$ cat src/rtl/mux_n_arb.sv
// mux_n_arb: N-channel valid/ready mux (explicit select or round-robin grant)
// feeding a one-entry registered output stage with backpressure and flush.
module mux_n_arb #(
    parameter int WIDTH    = 32,
    parameter int CHANNELS = 4,
    parameter int MODE     = 0,
    localparam int SEL_W   = $clog2(CHANNELS)
) (
    input  logic                      clk,
    input  logic                      rst,
    input  logic [CHANNELS*WIDTH-1:0] in_data,
    input  logic [CHANNELS-1:0]       in_valid,
    output logic [CHANNELS-1:0]       in_ready,
    input  logic [SEL_W-1:0]          sel,
    input  logic                      flush,
    output logic [WIDTH-1:0]          out_data,
    output logic [SEL_W-1:0]          out_chan,
    output logic                      out_valid,
    input  logic                      out_ready
);

    // Distance of channel ch from the round-robin pointer, walking upwards with wrap.
    function automatic logic [SEL_W:0] rr_dist(input logic [SEL_W-1:0] ch,
                                               input logic [SEL_W-1:0] p);
        if (ch >= p) begin
            return {1'b0, ch} - {1'b0, p};
        end
        return {1'b0, ch} + (SEL_W+1)'(CHANNELS) - {1'b0, p};
    endfunction

    function automatic logic [SEL_W-1:0] ptr_next(input logic [SEL_W-1:0] g);
        return (g == SEL_W'(CHANNELS - 1)) ? '0 : g + 1'b1;
    endfunction

    logic [WIDTH-1:0] r_data_p1;
    logic [SEL_W-1:0] r_chan_p1;
    logic             r_vld_p1;
    logic [SEL_W-1:0] r_ptr;

    logic [SEL_W-1:0] w_grant;
    logic [SEL_W:0]   w_best;
    logic             w_gnt_vld;
    logic             w_can_accept;
    logic             w_xfer;
    logic [WIDTH-1:0] w_sel_data;

    // Stage 0: grant selection and input handshake
    always_comb begin
        w_gnt_vld = 1'b0;
        w_grant   = '0;
        w_best    = '0;
        for (int i = 0; i < CHANNELS; i++) begin
            if (MODE == 0) begin
                if (in_valid[i] && (sel == SEL_W'(i))) begin
                    w_gnt_vld = 1'b1;
                    w_grant   = SEL_W'(i);
                end
            end else if (in_valid[i] &&
                         (!w_gnt_vld || (rr_dist(SEL_W'(i), r_ptr) < w_best))) begin
                w_gnt_vld = 1'b1;
                w_grant   = SEL_W'(i);
                w_best    = rr_dist(SEL_W'(i), r_ptr);
            end
        end
    end

    always_comb begin
        w_sel_data = '0;
        for (int i = 0; i < CHANNELS; i++) begin
            if (w_grant == SEL_W'(i)) begin
                w_sel_data = in_data[i*WIDTH +: WIDTH];
            end
        end
    end

    // rst gates acceptance so in_ready stays low while reset is held
    assign w_can_accept = !rst && !flush && (!r_vld_p1 || out_ready);
    assign w_xfer       = w_can_accept && w_gnt_vld;

    always_comb begin
        in_ready = '0;
        for (int i = 0; i < CHANNELS; i++) begin
            in_ready[i] = w_xfer && (w_grant == SEL_W'(i));
        end
    end

    // Stage 1: registered output entry
    always_ff @(posedge clk or posedge rst) begin
        if (rst) begin
            r_data_p1 <= '0;
            r_chan_p1 <= '0;
            r_vld_p1  <= 1'b0;
            r_ptr     <= '0;
        end else begin
            if (flush) begin
                r_vld_p1 <= 1'b0;
            end else if (w_xfer) begin
                r_vld_p1  <= 1'b1;
                r_data_p1 <= w_sel_data;
                r_chan_p1 <= w_grant;
            end else if (out_ready) begin
                r_vld_p1 <= 1'b0;
            end
            if ((MODE == 1) && w_xfer) begin
                r_ptr <= ptr_next(w_grant);
            end
        end
    end

    assign out_data  = r_data_p1;
    assign out_chan  = r_chan_p1;
    assign out_valid = r_vld_p1;

endmodule

$ cat config.mk
export PLATFORM = asap7
export DESIGN_NAME = mux_n_arb
export DESIGN_NICKNAME = d
export VERILOG_FILES = /design/src/rtl/mux_n_arb.sv
export SDC_FILE = /design/constraint.sdc
export NUM_CORES = 1
export LEC_CHECK = 0
export ABC_AREA = 0
export BUFFER_PORTS_ARGS = -buffer_cell BUFx3_ASAP7_75t_R
export CAP_MARGIN = 20
export CORE_MARGIN = 2
export CORE_UTILIZATION = 53
export CORNER = BC
export CTS_CLUSTER_SIZE = 40
export DETAILED_ROUTE_END_ITERATION = 8
export PLACE_DENSITY_LB_ADDON = 0.3
export SLEW_MARGIN = 20
export SYNTH_ARGS = -nofsm -noshare
export SYNTH_HDL_FRONTEND = slang
export SYNTH_SLANG_ARGS = --single-unit
$ cat constraint.sdc
# times in ps, capacitances in fF
create_clock -name clk -period 430 [get_ports clk]
set_input_delay 21.5 -clock clk [delete_from_list [all_inputs] [get_ports clk]]
set_output_delay 21.5 -clock clk [all_outputs]
set_load 5 [all_outputs]
==> impl_metrics.json, run 1 <==
{
  "die_x_um": 13.6,
  "worstMarginPinSlew_ps": 166,
  "crit_path_end_kind": "output port",
  "worstSetupPathType": "input port to output port",
  "area_growth_syn_to_layout_pct": 34.1,
  "syn-instance-count": 322,
  "min_period_over_period": 0.659,
  "grtUsageTotal": 0.101,
  "required_ps": 409,
  "fill_cells": 472,
  "hold_viol": 0,
  "postRouteAntennaNets": 0,
  "regArea_um2": 13.3,
  "first_iter_violations": 116,
  "initial_core_util": 0.546,
  "grt_overflow_total": 0,
  "arrival_ps": 262,
  "placed_cell_area_um2": 65.2,
  "cp_num_buf_inv": 3,
  "netlist_top_cells_area": "DFFASRHQNx1, AO31x2, OA31x2",
  "finalMaxSlewViolations": 0,
  "synth_top_cell_by_area": "DFFASRHQNx1",
  "cts_htree_levels": 2,
  "cts.repair.resized": 0,
  "synth_top_area_frac": 0.269,
  "slowest_delay_ps": 58,
  "ir_worst_vdd_uv": 2740,
  "crit_path_max_fanout": 62,
  "dr.pass1.iters": 4,
  "setup_violations": 0,
  "clock_sinks": 35,
  "clock_latency_ps": 39,
  "grt_max_degree": 63,
  "grt_pass1_wl_um": 2310,
  "status": "finished, final reports clean",
  "vias_per_cell": 7.69,
  "drc": 0,
  "cp_slowest_cell": "NAND3x2",
  "syn_area_per_cell_um2": 0.153,
  "power_density_nw_per_um2": 8590,
  "min_period_ps": 284,
  "yosysWarnings": 1,
  "final_area_um2": 66.1,
  "multi_input_area_um2": 30.9,
  "dp_hpwl_um": 1210,
  "max_clock_freq_mhz": 3530,
  "gp_congestion": 0.568,
  "routed_wl_um": 1600,
  "rr_worst_depth": 3,
  "worst_path_most_repeated_cell": "BUFx3",
  "synthesis.area_um2": 49.3,
  "final_common_cell": "BUFx3",
  "seq_area_frac_synth": 0.269,
  "wl_per_cell_um": 2.77,
  "cp_top_family": "buffers and inverters",
  "vias": 4428,
  "clk_pin_slew_ps": 26,
  "synth_cell_types": 23,
  "crit_path_start_kind": "input port",
  "cts_tree": "done",
  "crit_chain": "BUFx3 -> INVx1 -> AO211x2 -> NAND3x2 -> NOR2x1 -> BUFx3",
  "tns_ps": 0,
  "hold_path_class": "input port to flip-flop",
  "relSlewSlack": 0.483,
  "pre_cts_slack_ps": 145,
  "fin_skew_ps": 3.97,
  "drive_above_1_share": 0.638,
  "holdPathStages": 4,
  "clk_path_buf_depth": 2,
  "ios": 177,
  "path_depth": 6,
  "layout_common_cells": "BUFx3, INVx1, DFFASRHQNx1, TIEHIx1",
  "rsz0062_at_grt": "false",
  "leakage_nw": 32.9,
  "rows": 35,
  "dieArea_um2": 186,
  "core-area_um2": 90.3,
  "fin_ws_ps": 146,
  "dieHeight_um": 13.6,
  "cts-root-buf": "BUFx2",
  "grt_pass1_vias": 4163,
  "finalNetCount": 643,
  "cts_made_buffers": 5,
  "n_antenna_cell": 0,
  "port-buffer-count": 176,
  "synth_seq_cells": 35,
  "maxCapViolations": 0
}
-- through the flow --
stage          utilization  cells  hold slack (ps)  power [mW]
6_report             0.732    576             5.02       0.568
5_1_grt              0.732    576             3.99       0.586
4_1_cts              0.732    576             4.69       0.571
3_5_place_dp         0.722    566             38.6       0.493
3_3_place_gp         0.722    566             37.8       0.489
2_1_floorplan            -    356             25.6       0.394
-- worst min-delay path: stages --
cell	delay, ps
BUFx3	10
OR3x1	10
BUFx2	12
NAND2x1	5
-- cells by family after synthesis --
kind of cell    after synthesis  synth area share
compound gates              136             0.488
buf+inv                      80             0.104
simple gates                 70             0.138
flops                        35             0.269
other cells                   1          0.000887
-- area by class of cell --
class / count / area share
clock buffers: 7 / 0.0101
clock inverters: 1 / 0.00132
inverters: 40 / 0.0267
multi-input cells: 206 / 0.467
flip-flops and latches: 35 / 0.201
well taps: 70 / 0.0309
tie cells: 35 / 0.0232
repair buffers: 182 / 0.240
-- registers in the layout, summed over array words and instances, names as in the netlist --
name,cells
out_data,32
out_valid,1
out_chan,2
-- per-layer routing --
layer | track usage | vias up | routed length, µm
M3 | 0.186 | 416 | 698
M7 | 0 | - | 0
M1 | - | 1577 | -
M4 | 0.0526 | 137 | 225
M5 | 0.0674 | 0 | 200
M2 | 0.193 | 2298 | 470
M6 | 0 | 0 | 0
-- Yosys cell counts --
cell type and n:
DFFASRHQNx1 35, OA21x2 2, AND2x4 1, AO211x2 2, TIEHIx1 1, AO21x1 2, AO31x2 32, NAND2x1 2
BUFx3 10, NAND3x1 1, NAND3x2 1, OA31x2 33, NOR2x1 1, INVx1 39, AND3x1 9, AND4x1 25
OA211x2 33, OR3x1 2, BUFx6f 4, AO221x1 32, BUFx2 26, AND2x2 28, INVx2 1
-- worst paths after layout --
kind | from | to | slack (ps)
worst max-delay path | sel[1] | in_ready[0] | 146
worst min-delay path | flush | out_valid | 5
worst max register to register | out_valid | out_data[20] | 210
worst min register to register | out_chan[1] | out_chan[1] | 49
max in group asynchronous | rst | out_data[14] | 394
min in group asynchronous | rst | out_data[16] | 15
-- where the power goes --
part | internal, mW | switching (mW)
clock network | 0.0358 | 0.0435
registers | 0.155 | 0.00949
logic | 0.165 | 0.159
total | 0.356 | 0.212
-- timing repair --
action | CTS | global route
hold buffers | 2 | 0
setup buffers | 0 | 0
endpoints found under the hold margin | 1 | 0
No activity file was read; power rests on OpenSTA's default activity.
==> inputs of run 2 (changes only) <==
--- a/config.mk
+++ b/config.mk
@@ -9,7 +9,7 @@
 export BUFFER_PORTS_ARGS = -buffer_cell BUFx3_ASAP7_75t_R
 export CAP_MARGIN = 20
 export CORE_MARGIN = 2
-export CORE_UTILIZATION = 53
+export CORE_UTILIZATION = 45
 export CORNER = BC
 export CTS_CLUSTER_SIZE = 40
 export DETAILED_ROUTE_END_ITERATION = 8
==> constraint.sdc (replaced) <==
# times in ps, capacitances in fF
create_clock -name clk -period 258 [get_ports clk]
set_input_delay 12.9 -clock clk [delete_from_list [all_inputs] [get_ports clk]]
set_output_delay 12.9 -clock clk [all_outputs]
set_load 5 [all_outputs]
==> run 2 against run 1 <==
Critical path depth decreased by 2. Total power increased by 69%. Via count decreased by 0.25%. Largest power group unchanged. Clock skew decreased by 0.49 ps. Cell count increased by 2.4%. Sequential share of layout area decreased by 0.31 points. Flip-flop and latch count unchanged. Wire length increased by 2.9%. Utilization decreased by 10 points. Cell area increased by 1.6%. Clock power increased by 74%.
==> impl_metrics.json, run 2 (synthesis gave the netlist of run 1 again) <==
{
  "path_depth": 4,
  "n_antenna_cell": 0,
  "power_frac_clock": 0.144,
  "holdWs_ps": 2.28,
  "first_iter_violations": 140,
  "finalMaxSlewViolations": 0,
  "fin_ws_ps": 28.5,
  "internal_power_mw": 0.606,
  "final_core_util": 0.631,
  "power_mw": 0.958,
  "regArea_um2": 13.3,
  "swShare": 0.367,
  "postRouteAntennaNets": 0,
  "relSlewSlack": 0.578,
  "vias_per_cell": 7.49,
  "setup_violations": 0,
  "grt_max_degree": 38,
  "tns_ps": 0,
  "layout_common_cells": "BUFx3, INVx1, DFFASRHQNx1, TIEHIx1",
  "slowest_delay_ps": 50,
  "rr_worst_depth": 4,
  "grt_pass1_wl_um": 2410,
  "drive_above_1_share": 0.644,
  "max_clock_freq_mhz": 4360,
  "clock_sinks": 35,
  "share_comb_of_total_power": 0.569,
  "rows": 38,
  "drc": 0,
  "required_ps": 245,
  "area_growth_syn_to_layout_pct": 36.2,
  "dp_hpwl_um": 1250,
  "finalNetCount": 652,
  "crit_path_max_fanout": 37,
  "port-buffer-count": 176,
  "seq_power_share": 0.287,
  "min_period_ps": 229,
  "grtUsageTotal": 0.0905,
  "gp_congestion": 0.549,
  "hold_viol": 0,
  "worstMarginPinSlew_ps": 135,
  "cp_slowest_cell": "DFFASRHQNx1",
  "rsz0062_at_grt": "false",
  "clk_path_buf_depth": 2,
  "cts-root-buf": "BUFx2",
  "pre_cts_slack_ps": 28.1,
  "min_period_over_period": 0.890,
  "cts_tree": "done",
  "routed_wl_um": 1640,
  "maxCapViolations": 0,
  "dieHeight_um": 14.5,
  "status": "finished, final reports clean",
  "grt_pass1_vias": 4252,
  "vias": 4417,
  "largest_reg_flops": 32,
  "leakage_nw": 33.8,
  "clk_pin_slew_ps": 24,
  "holdPathStages": 3,
  "ios": 177,
  "die_x_um": 14.5,
  "placed_cell_area_um2": 65.9,
  "cp_num_buf_inv": 2,
  "fin_skew_ps": 3.48,
  "wl_per_cell_um": 2.78,
  "crit_chain": "OA211x2 -> BUFx3 -> AND2x2 -> BUFx3",
  "cp_top_family": "buffers and inverters",
  "dieArea_um2": 209,
  "worst_path_most_repeated_cell": "BUFx3",
  "ir_worst_vdd_uv": 5220,
  "crit_path_start_kind": "flip-flop",
  "cts_made_buffers": 5,
  "initial_core_util": 0.463,
  "core-area_um2": 106,
  "final_common_cell": "BUFx3",
  "hold_path_class": "input port to flip-flop",
  "netSwitchingPower_mw": 0.352,
  "cts_htree_levels": 2,
  "clock_latency_ps": 38,
  "crit_path_end_kind": "output port",
  "power_density_nw_per_um2": 14300,
  "stdcell_count": 590,
  "worstSetupPathType": "flip-flop to output port",
  "final_area_um2": 67.2,
  "arrival_ps": 217,
  "grt_overflow_total": 0,
  "dr.pass1.iters": 4,
  "fill_cells": 551,
  "dp.cells": 577,
  "multi_input_area_um2": 30.9
}
[run 2: changes by cell type in the layout (fill, tap and decap cells not counted)]
cell	change
BUFx3	+3
BUFx2	+3
INVx4	-1
BUFx6f	+2
BUFx8	+1
[run 2: power by group through the flow]
| stage | sequential, mW | clock [mW] | combinational, mW |
|---|---|---|---|
| 3_5_place_dp | 0.281 | 0 | 0.543 |
| 5_1_grt | 0.277 | 0.146 | 0.564 |
| 3_3_place_gp | 0.280 | 0 | 0.540 |
| 2_1_floorplan | 0.279 | 0 | 0.377 |
| 4_1_cts | 0.275 | 0.139 | 0.547 |
| 6_report | 0.275 | 0.138 | 0.545 |
[run 2: area by class of cell]
| class | instances | area share |
|---|---|---|
| well taps | 76 | 0.0330 |
| flip-flops and latches | 35 | 0.198 |
| inverters | 40 | 0.0263 |
| clock buffers | 7 | 0.0115 |
| multi-input cells | 206 | 0.460 |
| repair buffers | 191 | 0.249 |
| tie cells | 35 | 0.0228 |
[run 2: worst min-delay path: stages]
cell and delay, ps:
BUFx3 9, AO221x1 16, OA31x2 16
[run 2: what timing repair did]
action	4_1_cts	5_1_grt
setup buffers	0	0
hold endpoints to repair	1	2
resized for setup	0	0
hold buffers	4	2
[run 2: path summary, 6_finish.rpt]
| check | slack (ps) | to | from |
|---|---|---|---|
| setup / recovery | 29 | in_ready[2] | out_valid |
| hold / removal | 2 | out_data[25] | in_data[121] |
| setup reg to reg | 47 | out_data[21] | out_valid |
| hold reg to reg | 50 | out_chan[0] | out_chan[0] |
| max in group asynchronous | 229 | out_data[30] | rst |
| min in group asynchronous | 7 | out_data[24] | rst |
[run 2: routing by layer]
layer  up-vias  global-route usage  routed length [µm]
M2        2351               0.172                 535
M3         337               0.169                 726
M7           -                   0                   0
M6           0                   0                   0
M4         135              0.0396                 174
M1        1594                   -                   -
M5           0              0.0676                 207
==> inputs of run 3 (changes only) <==
--- a/config.mk
+++ b/config.mk
@@ -5,11 +5,11 @@
 export SDC_FILE = /design/constraint.sdc
 export NUM_CORES = 1
 export LEC_CHECK = 0
-export ABC_AREA = 0
+export ABC_AREA = 1
 export BUFFER_PORTS_ARGS = -buffer_cell BUFx3_ASAP7_75t_R
 export CAP_MARGIN = 20
 export CORE_MARGIN = 2
-export CORE_UTILIZATION = 45
+export CORE_UTILIZATION = 35
 export CORNER = BC
 export CTS_CLUSTER_SIZE = 40
 export DETAILED_ROUTE_END_ITERATION = 8
==> run 3 against run 2 <==
Cell count up 45%. Wire length up 4.3%. Global-route usage down 1.9 points. Hold slack worse by 1.8 ps. Cell area up 20%. Sequential share of layout area down 3.4 points. Synthesized cell count up 62%. Sequential power down 5%. Critical path depth up 1. Flip-flop and latch count unchanged. Synthesized area up 20%. Combinational power up 3%. Highest routed layer unchanged.
==> impl_metrics.json, run 3 <==
{
  "grt_max_degree": 46,
  "worstSetupPathType": "flip-flop to output port",
  "tns_ps": 0,
  "required_ps": 245,
  "final_area_um2": 80.9,
  "clock_latency_ps": 41,
  "layout_common_cells": "BUFx3, INVx1, NOR3x1",
  "synth_seq_cells": 35,
  "maxCapViolations": 0,
  "worstMarginPinSlew_ps": 125,
  "fin_skew_ps": 1.82,
  "largest_reg_flops": 32,
  "drive_above_1_share": 0.323,
  "synthFlopType": "DFFASRHQNx1",
  "ir_worst_vdd_uv": 3050,
  "vias": 4866,
  "finalMaxSlewViolations": 0,
  "dr.pass1.iters": 3,
  "cts_made_buffers": 5,
  "rsz0062_at_grt": "false",
  "synth_common_cells": "INVx1, NOR3x1, NOR2x1",
  "syn-instance-count": 521,
  "wl_per_cell_um": 2.01,
  "grt_overflow_total": 0,
  "synth_top_cell_by_area": "NOR3x1",
  "cts-root-buf": "BUFx4",
  "hold_viol": 0,
  "yosysWarnings": 1,
  "area_growth_syn_to_layout_pct": 36.6,
  "n_antenna_cell": 0,
  "setup_violations": 0,
  "dieHeight_um": 17.0,
  "arrival_ps": 215,
  "relSlewSlack": 0.609,
  "min_period_ps": 228,
  "min_period_over_period": 0.885,
  "synthesis.area_um2": 59.2,
  "pre_cts_slack_ps": 71.2,
  "dp_hpwl_um": 1500,
  "grtUsageTotal": 0.0712,
  "synth_top_area_frac": 0.265,
  "vias_per_cell": 5.70,
  "clock_sinks": 35,
  "syn_area_per_cell_um2": 0.114,
  "hold_path_class": "input port to flip-flop",
  "rr_worst_depth": 5,
  "drc": 0,
  "post-cts-setup-buffers": 0,
  "crit_path_end_kind": "output port",
  "clk_pin_slew_ps": 16,
  "initial_core_util": 0.362,
  "dieArea_um2": 289,
  "clk_path_buf_depth": 2,
  "grt_pass1_wl_um": 2570,
  "die_x_um": 17.0,
  "cts_htree_levels": 2,
  "holdPathStages": 5,
  "seq_area_frac_synth": 0.224,
  "cts_hold_buffers": 37,
  "synth_cell_types": 19,
  "cts.repair.resized": 0,
  "netlist_top_cells_area": "NOR3x1, DFFASRHQNx1, OAI21x1",
  "postRouteAntennaNets": 0,
  "first_iter_violations": 105,
  "crit_path_max_fanout": 29,
  "port-buffer-count": 176,
  "max_clock_freq_mhz": 4380,
  "yosys.cell_count.top_type": "INVx1",
  "ios": 177,
  "status": "finished, final reports clean",
  "core-area_um2": 164,
  "fin_ws_ps": 29.8,
  "routed_wl_um": 1710,
  "leakage_nw": 40.6,
  "async_reset_ff_frac": 1.00,
  "finalNetCount": 896,
  "rows": 47,
  "grt_pass1_vias": 4797,
  "cts_tree": "done",
  "power_density_nw_per_um2": 12100,
  "final_common_cell": "BUFx3",
  "placed_cell_area_um2": 77.2,
  "crit_path_start_kind": "flip-flop",
  "gp_congestion": 0.580
}
[run 3: changes by cell type after synthesis, sizes merged, moves of 25 or more]
cell | before | now
NOR3 | 0 | 98
AND2 | 29 | 1
AO221 | 32 | 0
OAI21 | 0 | 67
OA31 | 33 | 0
NOR2 | 1 | 72
INV | 40 | 139
AND4 | 25 | 0
NAND2 | 2 | 68
OA211 | 33 | 0
AO31 | 32 | 0
[run 3: final timing paths]
kind,end,from,slack (ps)
min in group asynchronous,out_valid,rst,10
hold reg to reg,out_chan[0],out_chan[0],39
hold / removal,out_data[22],in_data[86],0.5
setup reg to reg,out_chan[0],out_valid,68
setup / recovery,in_ready[2],out_valid,30
max in group asynchronous,out_data[18],rst,183
[run 3: cells by family (layout without fill, tap and decap cells)]
| family | count (synthesis) | count (layout) | synth area share |
|---|---|---|---|
| DFF | 35 | 35 | 0.224 |
| other | 1 | 35 | 0.000739 |
| buffers and inverters | 173 | 377 | 0.156 |
| AOI/OAI and AO/OA | 71 | 71 | 0.138 |
| and+or+nand+nor | 241 | 241 | 0.481 |
[run 3: critical path, cell delays in order, from the launching register on]
cell	delay (ps)
DFFASRHQNx1	46
NOR2x1	14
OR3x1	31
BUFx3	45
NOR2x1	15
BUFx3	20
[run 3: cell type report]
type / instances / area [µm²]
Clock buffer: 8 / 0.933
Timing Repair Buffer: 230 / 19.7
Tap cell: 94 / 2.74
Sequential cell: 35 / 13.3
Fill cell: 852 / 82.9
Multi-Input combinational cell: 312 / 36.7
Inverter: 139 / 6.09
Tie cell: 35 / 1.53
[run 3: routing by layer]
metal  GRT usage  vias up  routed length [µm]
M6             0        0                   0
M3         0.135      291                 764
M5        0.0417        0                 176
M1             -     1997                   -
M2         0.141     2443                 601
M4        0.0324      135                 170
M7             0        -                   0
[run 3: metrics by stage]
step,hold WS [ps],utilization,cells,power [mW]
final,0.522,0.494,853,0.979
after detailed placement,20.1,0.471,807,0.820
after global routing,0.238,0.494,853,1.02
after floorplan,8.20,-,555,0.637
after global placement,20.0,0.471,807,0.816
after CTS,0.0658,0.494,852,0.987
[run 3: power breakdown]
part / total [mW] / internal, mW / switching, mW / leakage [nW]
clock network: 0.155 / 0.0859 / 0.0688 / 0.728
registers: 0.260 / 0.243 / 0.0170 / 3.94
logic: 0.564 / 0.223 / 0.341 / 36.0
total: 0.979 / 0.552 / 0.427 / 40.6
